$ cat config.mk
export PLATFORM = asap7
export DESIGN_NAME = spike_rate_decoder
export DESIGN_NICKNAME = d
export VERILOG_FILES = /design/src/rtl/spike_rate_decoder.sv
export SDC_FILE = /design/constraint.sdc
export NUM_CORES = 1
export LEC_CHECK = 0
export ABC_AREA = 1
export BUFFER_PORTS_ARGS = -buffer_cell BUFx3_ASAP7_75t_R
export CAP_MARGIN = 5
export CELL_PAD_IN_SITES_DETAIL_PLACEMENT = 1
export CELL_PAD_IN_SITES_GLOBAL_PLACEMENT = 2
export CORE_AREA = 1 1 16.5 13.6
export CORNER = BC
export CTS_CLUSTER_SIZE = 40
export DETAILED_ROUTE_END_ITERATION = 7
export DIE_AREA = 0 0 17.5 14.6
export HOLD_SLACK_MARGIN = 3.0
export PLACE_DENSITY_LB_ADDON = 0.1
export SYNTH_ARGS = -nofsm -noshare
export SYNTH_HDL_FRONTEND = slang
export SYNTH_SLANG_ARGS = --single-unit
$ cat constraint.sdc
# times in ps, capacitances in fF
create_clock -name clk -period 590 [get_ports clk]
set_input_delay 59 -clock clk [delete_from_list [all_inputs] [get_ports clk]]
set_output_delay 59 -clock clk [all_outputs]
set_load 1 [all_outputs]
$ cat src/rtl/spike_rate_decoder.sv
// Spike rate decoder: counts spikes per channel over a programmable window,
// then scans the counters sequentially to find the most active channel.
//
// state   | meaning
// --------+-----------------------------------------------------------
// IDLE    | waiting for start; window_len is captured on acceptance
// CLEAR   | one-cycle network reset pulse, counters forced to zero
// COUNT   | accumulate spike_in into saturating counters for N cycles
// ARGMAX  | visit one channel per cycle, tracking max / index / tie
// DONE    | one-cycle done pulse; winner outputs already hold the result
module spike_rate_decoder #(
    parameter int NUM_INPUTS   = 4,
    parameter int COUNTER_SIZE = 8,
    parameter int WINDOW_WIDTH = 16,
    localparam int WINNER_W    = (NUM_INPUTS > 1) ? $clog2(NUM_INPUTS) : 1
) (
    input  logic                               clk,
    input  logic                               rst,
    input  logic                               start,
    input  logic [WINDOW_WIDTH-1:0]            window_len,
    input  logic [NUM_INPUTS-1:0]              spike_in,
    output logic                               net_rst,
    output logic                               busy,
    output logic                               done,
    output logic [WINNER_W-1:0]                winner,
    output logic [COUNTER_SIZE-1:0]            winner_count,
    output logic                               tie,
    output logic [NUM_INPUTS*COUNTER_SIZE-1:0] counts_flat
);

    typedef enum logic [2:0] {
        S_IDLE,
        S_CLEAR,
        S_COUNT,
        S_ARGMAX,
        S_DONE
    } state_t;

    localparam logic [WINNER_W-1:0]     LAST_IDX = WINNER_W'(NUM_INPUTS - 1);
    localparam logic [COUNTER_SIZE-1:0] CNT_MAX  = '1;

    state_t                    state;
    state_t                    state_nxt;
    logic [WINDOW_WIDTH-1:0]   win_cnt;
    logic [COUNTER_SIZE-1:0]   cnt [NUM_INPUTS];

    logic [WINNER_W-1:0]       scan_idx;
    logic [WINNER_W-1:0]       scan_win;
    logic [COUNTER_SIZE-1:0]   scan_max;
    logic                      scan_tie;

    logic [WINNER_W-1:0]       sel_win;
    logic [COUNTER_SIZE-1:0]   sel_max;
    logic                      sel_tie;
    logic [COUNTER_SIZE-1:0]   cur_cnt;

    logic [WINNER_W-1:0]       win_r;
    logic [COUNTER_SIZE-1:0]   wc_r;
    logic                      tie_r;

    logic                      accept;

    assign accept = (state == S_IDLE) && start;

    // State register
    always_ff @(posedge clk) begin
        if (rst) begin
            state <= S_IDLE;
        end else begin
            state <= state_nxt;
        end
    end

    // Next-state decode; a zero-length window skips COUNT entirely
    always_comb begin
        state_nxt = state;
        case (state)
            S_IDLE:   if (start) state_nxt = S_CLEAR;
            S_CLEAR:  state_nxt = (win_cnt == '0) ? S_ARGMAX : S_COUNT;
            S_COUNT:  if (win_cnt == WINDOW_WIDTH'(1)) state_nxt = S_ARGMAX;
            S_ARGMAX: if (scan_idx == LAST_IDX) state_nxt = S_DONE;
            S_DONE:   state_nxt = S_IDLE;
            default:  state_nxt = S_IDLE;
        endcase
    end

    // Window down-counter: loaded on acceptance, last COUNT cycle when it reads 1
    always_ff @(posedge clk) begin
        if (rst) begin
            win_cnt <= '0;
        end else if (accept) begin
            win_cnt <= window_len;
        end else if (state == S_COUNT) begin
            win_cnt <= win_cnt - 1'b1;
        end
    end

    // Per-channel saturating spike counters; zeroed on acceptance so CLEAR already reads 0
    always_ff @(posedge clk) begin
        if (rst || accept || state == S_CLEAR) begin
            for (int i = 0; i < NUM_INPUTS; i++) cnt[i] <= '0;
        end else if (state == S_COUNT) begin
            for (int i = 0; i < NUM_INPUTS; i++) begin
                if (spike_in[i] && cnt[i] != CNT_MAX) cnt[i] <= cnt[i] + 1'b1;
            end
        end
    end

    // Scan step: index 0 seeds, strictly greater replaces, equal keeps lower index and flags tie
    always_comb begin
        cur_cnt = cnt[scan_idx];
        sel_win = scan_win;
        sel_max = scan_max;
        sel_tie = scan_tie;
        if (scan_idx == '0) begin
            sel_win = '0;
            sel_max = cur_cnt;
            sel_tie = 1'b0;
        end else if (cur_cnt > scan_max) begin
            sel_win = scan_idx;
            sel_max = cur_cnt;
            sel_tie = 1'b0;
        end else if (cur_cnt == scan_max) begin
            sel_tie = 1'b1;
        end
    end

    // Scan bookkeeping registers
    always_ff @(posedge clk) begin
        if (rst) begin
            scan_idx <= '0;
            scan_win <= '0;
            scan_max <= '0;
            scan_tie <= 1'b0;
        end else if (state == S_CLEAR) begin
            scan_idx <= '0;
        end else if (state == S_ARGMAX) begin
            scan_idx <= scan_idx + 1'b1;
            scan_win <= sel_win;
            scan_max <= sel_max;
            scan_tie <= sel_tie;
        end
    end

    // Published result: captured on the final scan step so it is visible during DONE
    always_ff @(posedge clk) begin
        if (rst) begin
            win_r <= '0;
            wc_r  <= '0;
            tie_r <= 1'b0;
        end else if (state == S_ARGMAX && scan_idx == LAST_IDX) begin
            win_r <= sel_win;
            wc_r  <= sel_max;
            tie_r <= sel_tie;
        end
    end

    // Live counter view
    for (genvar g = 0; g < NUM_INPUTS; g++) begin : g_flat
        assign counts_flat[g*COUNTER_SIZE +: COUNTER_SIZE] = cnt[g];
    end

    assign net_rst      = (state == S_CLEAR);
    assign busy         = (state != S_IDLE);
    assign done         = (state == S_DONE);
    assign winner       = win_r;
    assign winner_count = wc_r;
    assign tie          = tie_r;

endmodule

**Word-level counts from Yosys, hierarchy flattened**

Memory sizes are Yosys's and may differ from the RTL's. A register that Yosys moved wholly into a read port is not among the register bits.
Cells that the tools add are included.

- Add/sub/neg operators: 6
- Multipliers: 0
- Div/mod/pow operators: 0
- Magnitude comparators: 1
- Equality and inequality tests: 14
- Shifts and indexed selects: 0
- Multiplexer cells: 38
- Bitwise operators: 5
- Reduce and logical (&&, ||, !) cells: 16

Operators with widths:

| operator | number |
|---|---|
| 2-to-1 mux 8 bit | 6 |
| adder 8 x 1 -> 8 bit, second input constant | 4 |
| 2-to-1 mux 16 bit | 2 |
| inequality test 8 bit, second input constant | 4 |
| 2-to-1 mux 1 bit | 22 |
| equality test 16 x 1 -> 1 bit, second input constant | 1 |
| zero test 16 bit | 1 |
| subtractor 16 x 1 -> 16 bit, second input constant | 1 |
| one-hot mux 3 bit (4 select lines) | 1 |
| 2-to-1 mux 3 bit | 3 |
| equality test 8 bit | 1 |
| > comparator 8 bit | 1 |
| 2-to-1 mux 2 bit | 4 |
| equality test 3 x 2 -> 1 bit, second input constant | 2 |
| logical AND 1 bit | 6 |
| inequality test 2 bit, second input constant | 2 |
| bitwise OR 1 bit | 4 |
| equality test 3 x 1 -> 1 bit, second input constant | 1 |
| equality test 3 bit, second input constant | 1 |
| zero test 3 bit | 1 |
| AND reduction 3 bit | 1 |
| nonzero test 3 bit | 1 |
| adder 2 x 1 -> 2 bit, second input constant | 1 |
| equality test 2 bit, second input constant | 1 |
| 7 further kinds | 8 |

- Flip-flop bits (word level): 43
- Latch bits: 0
- Bits in writable memories: 32
- Bits in read-only memories: 0
- Input port bits: 23
- Output and inout port bits: 46
- Word-level logic and storage cells: 90
- Memories kept: 1

Memory list:

| memory | depth | width | rd ports | clocked after memory_dff | wr ports | RTL line | source |
|---|---|---|---|---|---|---|---|
| cnt | 4 | 8 | 5 | 1 | 4 | 45 | `logic [COUNTER_SIZE-1:0] cnt [NUM_INPUTS];` |

**Longest topological paths before layout**

Gate-level depths: netlist (run 1).

- Word-level depth: 7
- Gate-level depth with buffers: 15
- Gate-level depth less buffers: 14

**Worst setup path before layout (run 1)**

No wires, ideal clock.

- Kind: flip-flop to flip-flop
- Start point: reg (tool-made name)
- End point: reg scan_max[0]
- Library setup time: 15.2 ps
- Data arrival time: 241.6 ps
- Required time: 574.8 ps
- Slack: 333.2 ps
- Stages on the path, launching flop included: 13
- Buffers on the path: 2
- Clock period less this slack: 256.8 ps
- Path through: DFFHQNx1 > BUFx12f > BUFx4f > OAI21x1 > NOR2x1 > INVx1 > AND3x1 > NOR3x1 > NAND2x2 > AOI21x1 > NAND2x1 > NAND2x1 > AOI21x1

RTL lines:

| element | RTL line | source |
|---|---|---|
| end signal: assignment | 140 | `scan_max <= sel_max;` |
| end: declaration | 49 | `logic [COUNTER_SIZE-1:0] scan_max;` |

==> flow_summary.ini, run 1 <==
[placed_design]
gp_congestion = 0.534
dp_hpwl_mm = 1.34
portBuffers = 68
dp_cells = 790

[synthesis]
synth_fp_nets = 672
synth_common_cells = 105 x INVx1, 86 x NAND2x1, 77 x DFFHQNx1
synthDominantCellAreaShare_pct = 29.9
synth_warnings = 1
syn-cell-area_um2 = 75.1
ys_seq_area_share_pct = 29.9
synthTopCellsByArea = DFFHQNx1 30%, NAND2x1 10%, AOI21x1 8.9%
async_reset_ff_share_pct = 0
ys_types = 33
synth_cells = 649
synth-seq-cells = 77
avgSynthCellArea_um2 = 0.116
yosys.area.top_type = DFFHQNx1
synthFlopType = DFFHQNx1
post-synth-top-count-cell = INVx1

[clock_network]
clk_pin_slew_worst_paths_ps = 20
cts_hold_buf = 0
root_buffer = BUFx4
clk_path_buf_depth = 2
clock_latency_ps = 49
cts_tree = built
cts_setup_buffers = 0
clock_sinks = 77
cts.htree.levels = 3
numCtsBuffers = 9
cts_resized = 0

[critical_path]
cp_data_arrival_time_ps = 394
timing.setup.critical_path_class = flop to flop
worstPathRequired_ps = 626
cp_max_fo = 33
cp-end-kind = flop
startpoint_type = flop

[final_layout]
layout-drive-gt1-share_pct = 21.3
num_antenna_cells = 0
finish.utilization_pct = 43.5
area_growth_pct = 11.3
seq_area_um2 = 22.5
multiInputGateArea_um2 = 45.2
final_cells = 806
nets = 732
fillers = 1303

[status]
outcome = completed

[sta]
hold_viol = 0
finalMaxSlewViolations = 0
timing.slew.headroom_pct = 43.0
period_needed_ps = 358
min_period_over_period_pct = 60.6
worst_pin_slew_ps = 182
worst_hold_slack_ps = 21.3
setup_tns_ps = 0
skew_ps = 3.82
rsz0062_at_grt = no
finalSetupViolations = 0
fmax_mhz = 2800

[die]
start_util_pct = 39.1
rows = 46
num_io_pins = 69
core_um2 = 192
design.die.area_um2 = 256
die_w_um = 17.5
chipHeight_um = 14.6

[routing]
drc = 0
wl_per_cell_um = 2.14
wirelength_mm = 1.73
drt_first_iter_violations = 110
vias_per_cell = 6.94
vias = 5594
dr.pass1.iters = 3
ant_nets = 0

[power_and_ir_drop]
ir_drop_mv = 2.00
finalPower_mw = 0.634
powerDensity_mw_per_mm2 = 7590
p_leak_nw = 55.3

[run]
maxCapViolCount = 0

[global_route]
grt-ovfl-total = 0
grtUsagem4_pct = 2.73
top_usage_layer = M2
grt_pass1_wl_mm = 2.75
grt_use_m2_pct = 20.4
track_usage_pct = 8.45
grt_pass1_vias = 5541
grt_use_m3_pct = 16.1
grt_max_degree = 34

[worst_hold_path]
hold_path.class = primary input to flop
==> layout by cell type (no fill, tap or decap) <==
master / n
AND2x2: 21
AND3x1: 22
DFFHQNx1: 77
NOR3x1: 3
OR3x1: 1
OR5x1: 2
BUFx12: 1
AND5x1: 4
OAI21x1: 55
INVx2: 4
INVx8: 1
INVx6: 1
AO32x1: 17
BUFx24: 1
OA211x2: 7
AO22x1: 11
INVx1: 105
NAND2x1: 86
BUFx3: 69
INVx3: 3
NAND2x2: 2
AND4x1: 1
XOR2x2: 13
OA21x2: 18
AOI21x1: 57
AO21x1: 52
NAND3x1: 2
BUFx4: 9
AOI211x1: 1
BUFx4f: 2
NOR2x1: 59
OR4x1: 4
AOI22x1: 2
AO221x1: 1
==> critical path, stage by stage, from the launching register on <==
cell,delay [ps]
DFFHQNx1,39
BUFx3,39
INVx3,46
NOR2x1,34
INVx1,13
NAND2x1,19
AOI21x1,10
OAI21x1,14
NOR3x1,18
NAND2x2,17
AOI21x1,34
NAND2x1,18
NAND2x1,13
AOI21x1,10
==> power by group <==
group,leakage (nW),switching [mW],internal [mW]
registers,12.6,0.0187,0.224
clock network,1.74,0.0768,0.0817
logic,40.9,0.146,0.0872
==> flip-flops by register name, summed over array words and instances, names as in the netlist, named ones only <==
name / cells
cnt: 32
win_cnt: 16
scan_max: 8
winner_count: 8
state: 3
scan_idx: 2
scan_win: 2
winner: 2
scan_tie: 1
tie: 1
==> metrics by stage <==
stage	setup WS (ps)	area, um2
4_1_cts	236	83.5
5_1_grt	214	83.5
3_3_place_gp	247	81.4
6_report	232	83.5
2_1_floorplan	333	75.1
3_5_place_dp	241	81.4
==> final timing paths <==
| check | endpoint | startpoint | depth (start not counted) | slack, ps |
|---|---|---|---|---|
| max reg2reg | scan_max[3] | flop | 13 | 232 |
| min | win_cnt[11] | window_len[11] | 3 | 21 |
| max | scan_max[3] | flop | 13 | 232 |
| min reg2reg | tie | tie | 2 | 46 |
==> cell type report <==
type,instances,area share (%)
Inverter,111,6.04
Tap cell,92,3.21
Clock buffer,13,2.18
Timing Repair Buffer,69,7.23
Clock inverter,3,0.314
Multi-Input combinational cell,441,54.1
Sequential cell,77,26.9
==> kinds of logic after synthesis <==
logic type | share of synthesized area (%)
AO/OA/AOI/OAI | 32.4
flip-flops | 29.9
XOR/XNOR | 2.78
buffers and inverters | 9.85
AND/OR/NAND/NOR | 25.1
==> per-layer routing <==
metal	routed length (um)	vias to the layer above	share of wire, %
M7	0	-	0
M2	782	3106	45
M5	41	0	2.4
M3	808	166	47
M6	0	0	0
M1	-	2273	-
M4	92	49	5.3
Note: power is estimated with default switching activity, not from simulation.
==> inputs of run 2 (changes only) <==
--- a/config.mk
+++ b/config.mk
@@ -10,11 +10,11 @@
 export CAP_MARGIN = 5
 export CELL_PAD_IN_SITES_DETAIL_PLACEMENT = 1
 export CELL_PAD_IN_SITES_GLOBAL_PLACEMENT = 2
-export CORE_AREA = 1 1 16.5 13.6
+export CORE_AREA = 1 1 16.9 13.9
 export CORNER = BC
 export CTS_CLUSTER_SIZE = 40
 export DETAILED_ROUTE_END_ITERATION = 7
-export DIE_AREA = 0 0 17.5 14.6
+export DIE_AREA = 0 0 17.9 14.9
 export HOLD_SLACK_MARGIN = 3.0
 export PLACE_DENSITY_LB_ADDON = 0.1
 export SYNTH_ARGS = -nofsm -noshare
==> constraint.sdc (replaced) <==
# times in ps, capacitances in fF
create_clock -name clk -period 335 [get_ports clk]
set_input_delay 33.5 -clock clk [delete_from_list [all_inputs] [get_ports clk]]
set_output_delay 33.5 -clock clk [all_outputs]
set_load 1 [all_outputs]
==> flow_summary.ini, run 2 (synthesis results as in run 1) <==
[critical_path]
worstPathRequired_ps = 374
cp_max_fo = 16
startpoint_type = flop
cp-end-kind = flop
timing.setup.critical_path_class = flop to flop
critical-path-slowest-cell = DFFHQNx1
cp_data_arrival_time_ps = 332
cp_cell_sequence = BUFx3 > OAI21x1 > NOR2x1 > INVx1 > AND3x1 > NOR3x1 > NAND2x2 > AOI21x1 > NAND2x1 > NAND2x1 > AOI21x1
worst_path_largest_cell_delay_ps = 55

[final_layout]
fillers = 1332
largest_reg_flops = 32
layout_common_cells = 105 x INVx1, 86 x NAND2x1, 77 x DFFHQNx1, 73 x BUFx3, 59 x NOR2x1
regMostFlops = cnt
layout-drive-gt1-share_pct = 22.4
num_antenna_cells = 0
final_common_cell = INVx1
area_growth_pct = 13.3
seq_area_um2 = 22.5
multiInputGateArea_um2 = 45.2
nets = 742
reg.largest.list = cnt x32, win_cnt x16

[power_and_ir_drop]
powerDensity_mw_per_mm2 = 14000
p_leak_nw = 56.9
finalPower_mw = 1.19
ir_drop_mv = 4.39

[clock_network]
numCtsBuffers = 9
clock_sinks = 77
root_buffer = BUFx4
cts.htree.levels = 3
clock_latency_ps = 50
clk_path_buf_depth = 2
cts_tree = built
clk_pin_slew_worst_paths_ps = 21
cts_resized = 0

[sta]
finalMaxSlewViolations = 0
min_period_over_period_pct = 87.7
hold_viol = 0
timing.slew.headroom_pct = 74.9
worst_pin_slew_ps = 80.5
finalSetupViolations = 0
setup_tns_ps = 0
skew_ps = 3.53
rsz0062_at_grt = no
period_needed_ps = 294
fmax_mhz = 3410

[die]
start_util_pct = 37.4
chipHeight_um = 14.9
num_io_pins = 69
rows = 47
die_w_um = 17.9
design.die.area_um2 = 267
core_um2 = 201

[routing]
wirelength_mm = 1.78
drt_first_iter_violations = 72
wl_per_cell_um = 2.18
vias_per_cell = 7.00
dr.pass1.iters = 3
ant_nets = 0
drc = 0
vias = 5729

[global_route]
grt_pass1_vias = 5531
grt_max_degree = 33
track_usage_pct = 8.21
grt_pass1_wl_mm = 2.81
grt-ovfl-total = 0

[placed_design]
portBuffers = 68
gp_congestion = 0.549
dp_hpwl_mm = 1.41

[status]
outcome = completed

[worst_hold_path]
hp-start = window_len[11]
hold_path.class = primary input to flop

[run]
maxCapViolCount = 0
-- run 2: cell count changes in the layout (fill, tap and decap cells not counted) --
cell	previous run	this run
BUFx24	1	3
BUFx4f	2	0
BUFx2	0	7
INVx3	3	1
BUFx6f	0	1
BUFx3	69	73
-- run 2: power breakdown --
group          switching, mW  internal, mW  total [mW]
logic                  0.256         0.157       0.413
registers             0.0341         0.394       0.428
clock network          0.137         0.213       0.350
-- run 2: cell type report --
type | count | area share (%)
multi-input combinational | 441 | 53.2
timing repair buffer | 79 | 8.10
inverter | 111 | 5.93
tap | 94 | 3.22
clock inverter | 1 | 0.137
clock buffer | 15 | 3.07
sequential | 77 | 26.4
-- run 2: final timing paths --
| kind | end | slack, ps | depth (start not counted) |
|---|---|---|---|
| max | scan_max[3] | 41 | 11 |
| min | win_cnt[11] | 7 | 4 |
| max reg2reg | scan_max[3] | 41 | 11 |
| min reg2reg | winner_count[4] | 46 | 2 |
-- run 2: metrics by stage --
stage	utilization [%]	setup slack (ps)	area (um2)	hold WS [ps]	std cells
floorplan	-	78.2	75.1	37.6	649
global placement	40.8	44.6	82.0	45.4	797
detailed placement	40.8	42.1	82.0	45.5	797
CTS	42.3	41.4	85.0	3.41	817
global route	42.4	30.9	85.1	4.74	818
finish	42.4	41.3	85.1	7.34	818
-- run 2: critical path, delay by kind of cell, from the launching register on --
kind | cells | cell delay [ps]
AOI/OAI and AO/OA | 3 | 57
buffers and inverters | 2 | 51
DFF | 1 | 55
and+or+nand+nor | 6 | 109
-- run 2: timing repair --
item                      CTS  global route
hold buffers                4             1
hold endpoints to repair    4             1
setup buffers               0             0
-- run 2: layer usage --
layer  global-route usage, %  up-vias  routed length (um)  share of wire [%]
M1                         -     2293                   -                  -
M2                      19.7     3160                 783                 44
M3                      15.8      225                 834                 47
M4                      2.36       51                 115                6.5
M5                      2.04        0                  49                2.7
M6                         0        0                   0                  0
M7                         0        -                   0                  0
==> inputs of run 3 (changes only) <==
--- a/config.mk
+++ b/config.mk
@@ -5,16 +5,15 @@
 export SDC_FILE = /design/constraint.sdc
 export NUM_CORES = 1
 export LEC_CHECK = 0
-export ABC_AREA = 1
 export BUFFER_PORTS_ARGS = -buffer_cell BUFx3_ASAP7_75t_R
 export CAP_MARGIN = 5
 export CELL_PAD_IN_SITES_DETAIL_PLACEMENT = 1
 export CELL_PAD_IN_SITES_GLOBAL_PLACEMENT = 2
-export CORE_AREA = 1 1 16.9 13.9
+export CORE_AREA = 1 1 16 13.2
 export CORNER = BC
 export CTS_CLUSTER_SIZE = 40
 export DETAILED_ROUTE_END_ITERATION = 7
-export DIE_AREA = 0 0 17.9 14.9
+export DIE_AREA = 0 0 17 14.2
 export HOLD_SLACK_MARGIN = 3.0
 export PLACE_DENSITY_LB_ADDON = 0.1
 export SYNTH_ARGS = -nofsm -noshare
==> flow_summary.ini, run 3 <==
[sta]
fmax_mhz = 3280
min_period_over_period_pct = 91.0
worst_hold_slack_ps = 7.74
finalMaxSlewViolations = 0
rsz0062_at_grt = no
setup_tns_ps = 0
finalSetupViolations = 0
worst_pin_slew_ps = 87.2
hold_viol = 0
skew_ps = 3.81
period_needed_ps = 305
timing.slew.headroom_pct = 72.8

[power_and_ir_drop]
comb_power_share_pct = 27.3
internal_power_mw = 0.624
powerDensity_mw_per_mm2 = 12100
p_sw_share_pct = 30.4
power.switching_mw = 0.273
seq_power_share_pct = 45.4
ir_drop_mv = 2.82
p_leak_nw = 52.2
clock_power_share_pct = 27.3

[global_route]
track_usage_pct = 7.49
grt_pass1_vias = 4633
grt_use_m2_pct = 18.6
grtUsagem4_pct = 3.02
grt_max_degree = 32
grt_use_m3_pct = 13.2
grt_pass1_wl_mm = 2.28
top_usage_layer = M2
grt-ovfl-total = 0

[clock_network]
cts.htree.levels = 3
clock_sinks = 77
clock_latency_ps = 49
cts_tree = built
cts_setup_buffers = 0
root_buffer = BUFx4
numCtsBuffers = 9
clk_pin_slew_worst_paths_ps = 19
clk_path_buf_depth = 2
cts_resized = 0

[final_layout]
layout_common_cells = 77 x DFFHQNx1, 76 x INVx1, 72 x BUFx3, 51 x AO21x1, 35 x NAND2x1
final_cells = 697
layout-drive-gt1-share_pct = 38.1
largest_reg_flops = 32
reg.largest.list = cnt x32, win_cnt x16
nets = 627
area_growth_pct = 14.0
finish.utilization_pct = 41.9
regMostFlops = cnt
final_common_cell = DFFHQNx1
num_antenna_cells = 0

[synthesis]
yosys.area.top_type = DFFHQNx1
syn-cell-area_um2 = 65.3
synth-seq-cells = 77
avgSynthCellArea_um2 = 0.122
synth_common_cells = 77 x DFFHQNx1, 76 x INVx1, 51 x AO21x1
synthDominantCellAreaShare_pct = 34.4
ys_seq_area_share_pct = 34.4
post-synth-top-count-cell = DFFHQNx1
synth_warnings = 1
synth_fp_nets = 560
ys_types = 37
synthTopCellsByArea = DFFHQNx1 34%, AO21x1 6.8%, INVx1 5.1%
async_reset_ff_share_pct = 0
synthFlopType = DFFHQNx1
synth_cells = 537

[die]
design.die.area_um2 = 241
core_um2 = 178
rows = 44
num_io_pins = 69
start_util_pct = 36.7
chipHeight_um = 14.2
die_w_um = 17

[critical_path]
startpoint_type = flop
crit_family = compound AO/OA/AOI/OAI gates
worst_path_largest_cell_delay_ps = 57
worstPathRequired_ps = 375
timing.setup.critical_path_class = flop to flop
worst-path-buf-inv = 1
cp-end-kind = flop
critPathMostFrequentCell = OA211x2
critical-path-slowest-cell = DFFHQNx1
cp_max_fo = 26
cp_cell_sequence = INVx2 > OA211x2 > AO21x1 > OA33x2 > AO32x1 > AO31x2 > NAND2x2 > OA211x2
cp_data_arrival_time_ps = 345

[placed_design]
dp_cells = 674
dp_hpwl_mm = 1.13
gp_congestion = 0.542
portBuffers = 68

[routing]
wl_per_cell_um = 2.10
dr_wl_m3_um = 644
wl_m4_um = 101
m2_length_um = 679
vias = 4831
drc = 0
ant_nets = 0
drt_first_iter_violations = 91
dr.pass1.iters = 2
vias_per_cell = 6.93
wirelength_mm = 1.46

[worst_hold_path]
hold_path.class = primary input to flop

[run]
maxCapViolCount = 0

[status]
outcome = completed
==> run 3: cell types whose count changed after synthesis, moves of 9 or more <==
cell     delta
AOI21x1    -43
BUFx2       +9
INVx1      -29
NAND2x1    -51
NOR2x1     -43
OA211x2    +19
OA21x2     +13
OAI21x1    -41
OR2x2      +29
OR3x1      +18
XNOR2x2    +15
XOR2x2     -12
==> run 3: path summary, 6_finish.rpt <==
| path | from | endpoint | slack [ps] | cells after the start |
|---|---|---|---|---|
| min | window_len[9] | win_cnt[9] | 8 | 3 |
| max | flop | scan_max[6] | 30 | 8 |
| min reg2reg | winner_count[6] | winner_count[6] | 44 | 2 |
| max reg2reg | flop | scan_max[6] | 30 | 8 |
==> run 3: power by group through the flow <==
stage	sequential [mW]	clock (mW)	combinational, mW
5_1_grt	0.409	0.261	0.258
3_5_place_dp	0.420	0	0.243
2_1_floorplan	0.412	0	0.212
6_report	0.407	0.245	0.245
4_1_cts	0.407	0.251	0.246
3_3_place_gp	0.420	0	0.241
==> run 3: final cells by class <==
type                       count  area [um2]
fill                        1132         103
multi-input combinational    359        37.3
sequential                    77        22.5
timing repair buffer          80        6.95
inverter                      77        3.38
tap                           88        2.57
clock buffer                  14        1.60
clock inverter                 2       0.175
==> run 3: metrics by stage <==
| step | cell area (um2) | total power [mW] | worst slack [ps] |
|---|---|---|---|
| finish | 74.4 | 0.897 | 30.2 |
| global route | 74.4 | 0.928 | 19.8 |
| CTS | 74.4 | 0.905 | 31.0 |
| detailed placement | 72.1 | 0.663 | 28.2 |
| global placement | 72.1 | 0.662 | 31.7 |
| floorplan | 65.3 | 0.624 | 65.8 |
==> run 3: metal layers <==
metal  share of wire, %  vias up
M7                    0        -
M6                    0        0
M5                  2.6        0
M4                  6.9       52
M3                   44      173
M2                   46     2620
M1                    -     1986
==> run 3: worst min-delay path, cell delays in order <==
cell    delay, ps
BUFx3          10
AO21x1         13
AND2x2         13
==> run 3: what timing repair did <==
action | in CTS | in global routing
setup endpoints to repair | 0 | 0
hold buffers | 7 | 0
endpoints found under the hold margin | 6 | 0
==> run 3: logic make-up (layout without fill, tap and decap cells) <==
kind of cell               Yosys count  after routing  synth area share, %
and+or+nand+nor                    170            170                 23.8
xor gates and xnor gates            16             16                 3.93
AOI/OAI and AO/OA                  172            172                 29.2
adders and majority gates            1              1                0.201
buffers and inverters              101            173                 8.49
DFF                                 77             77                 34.4
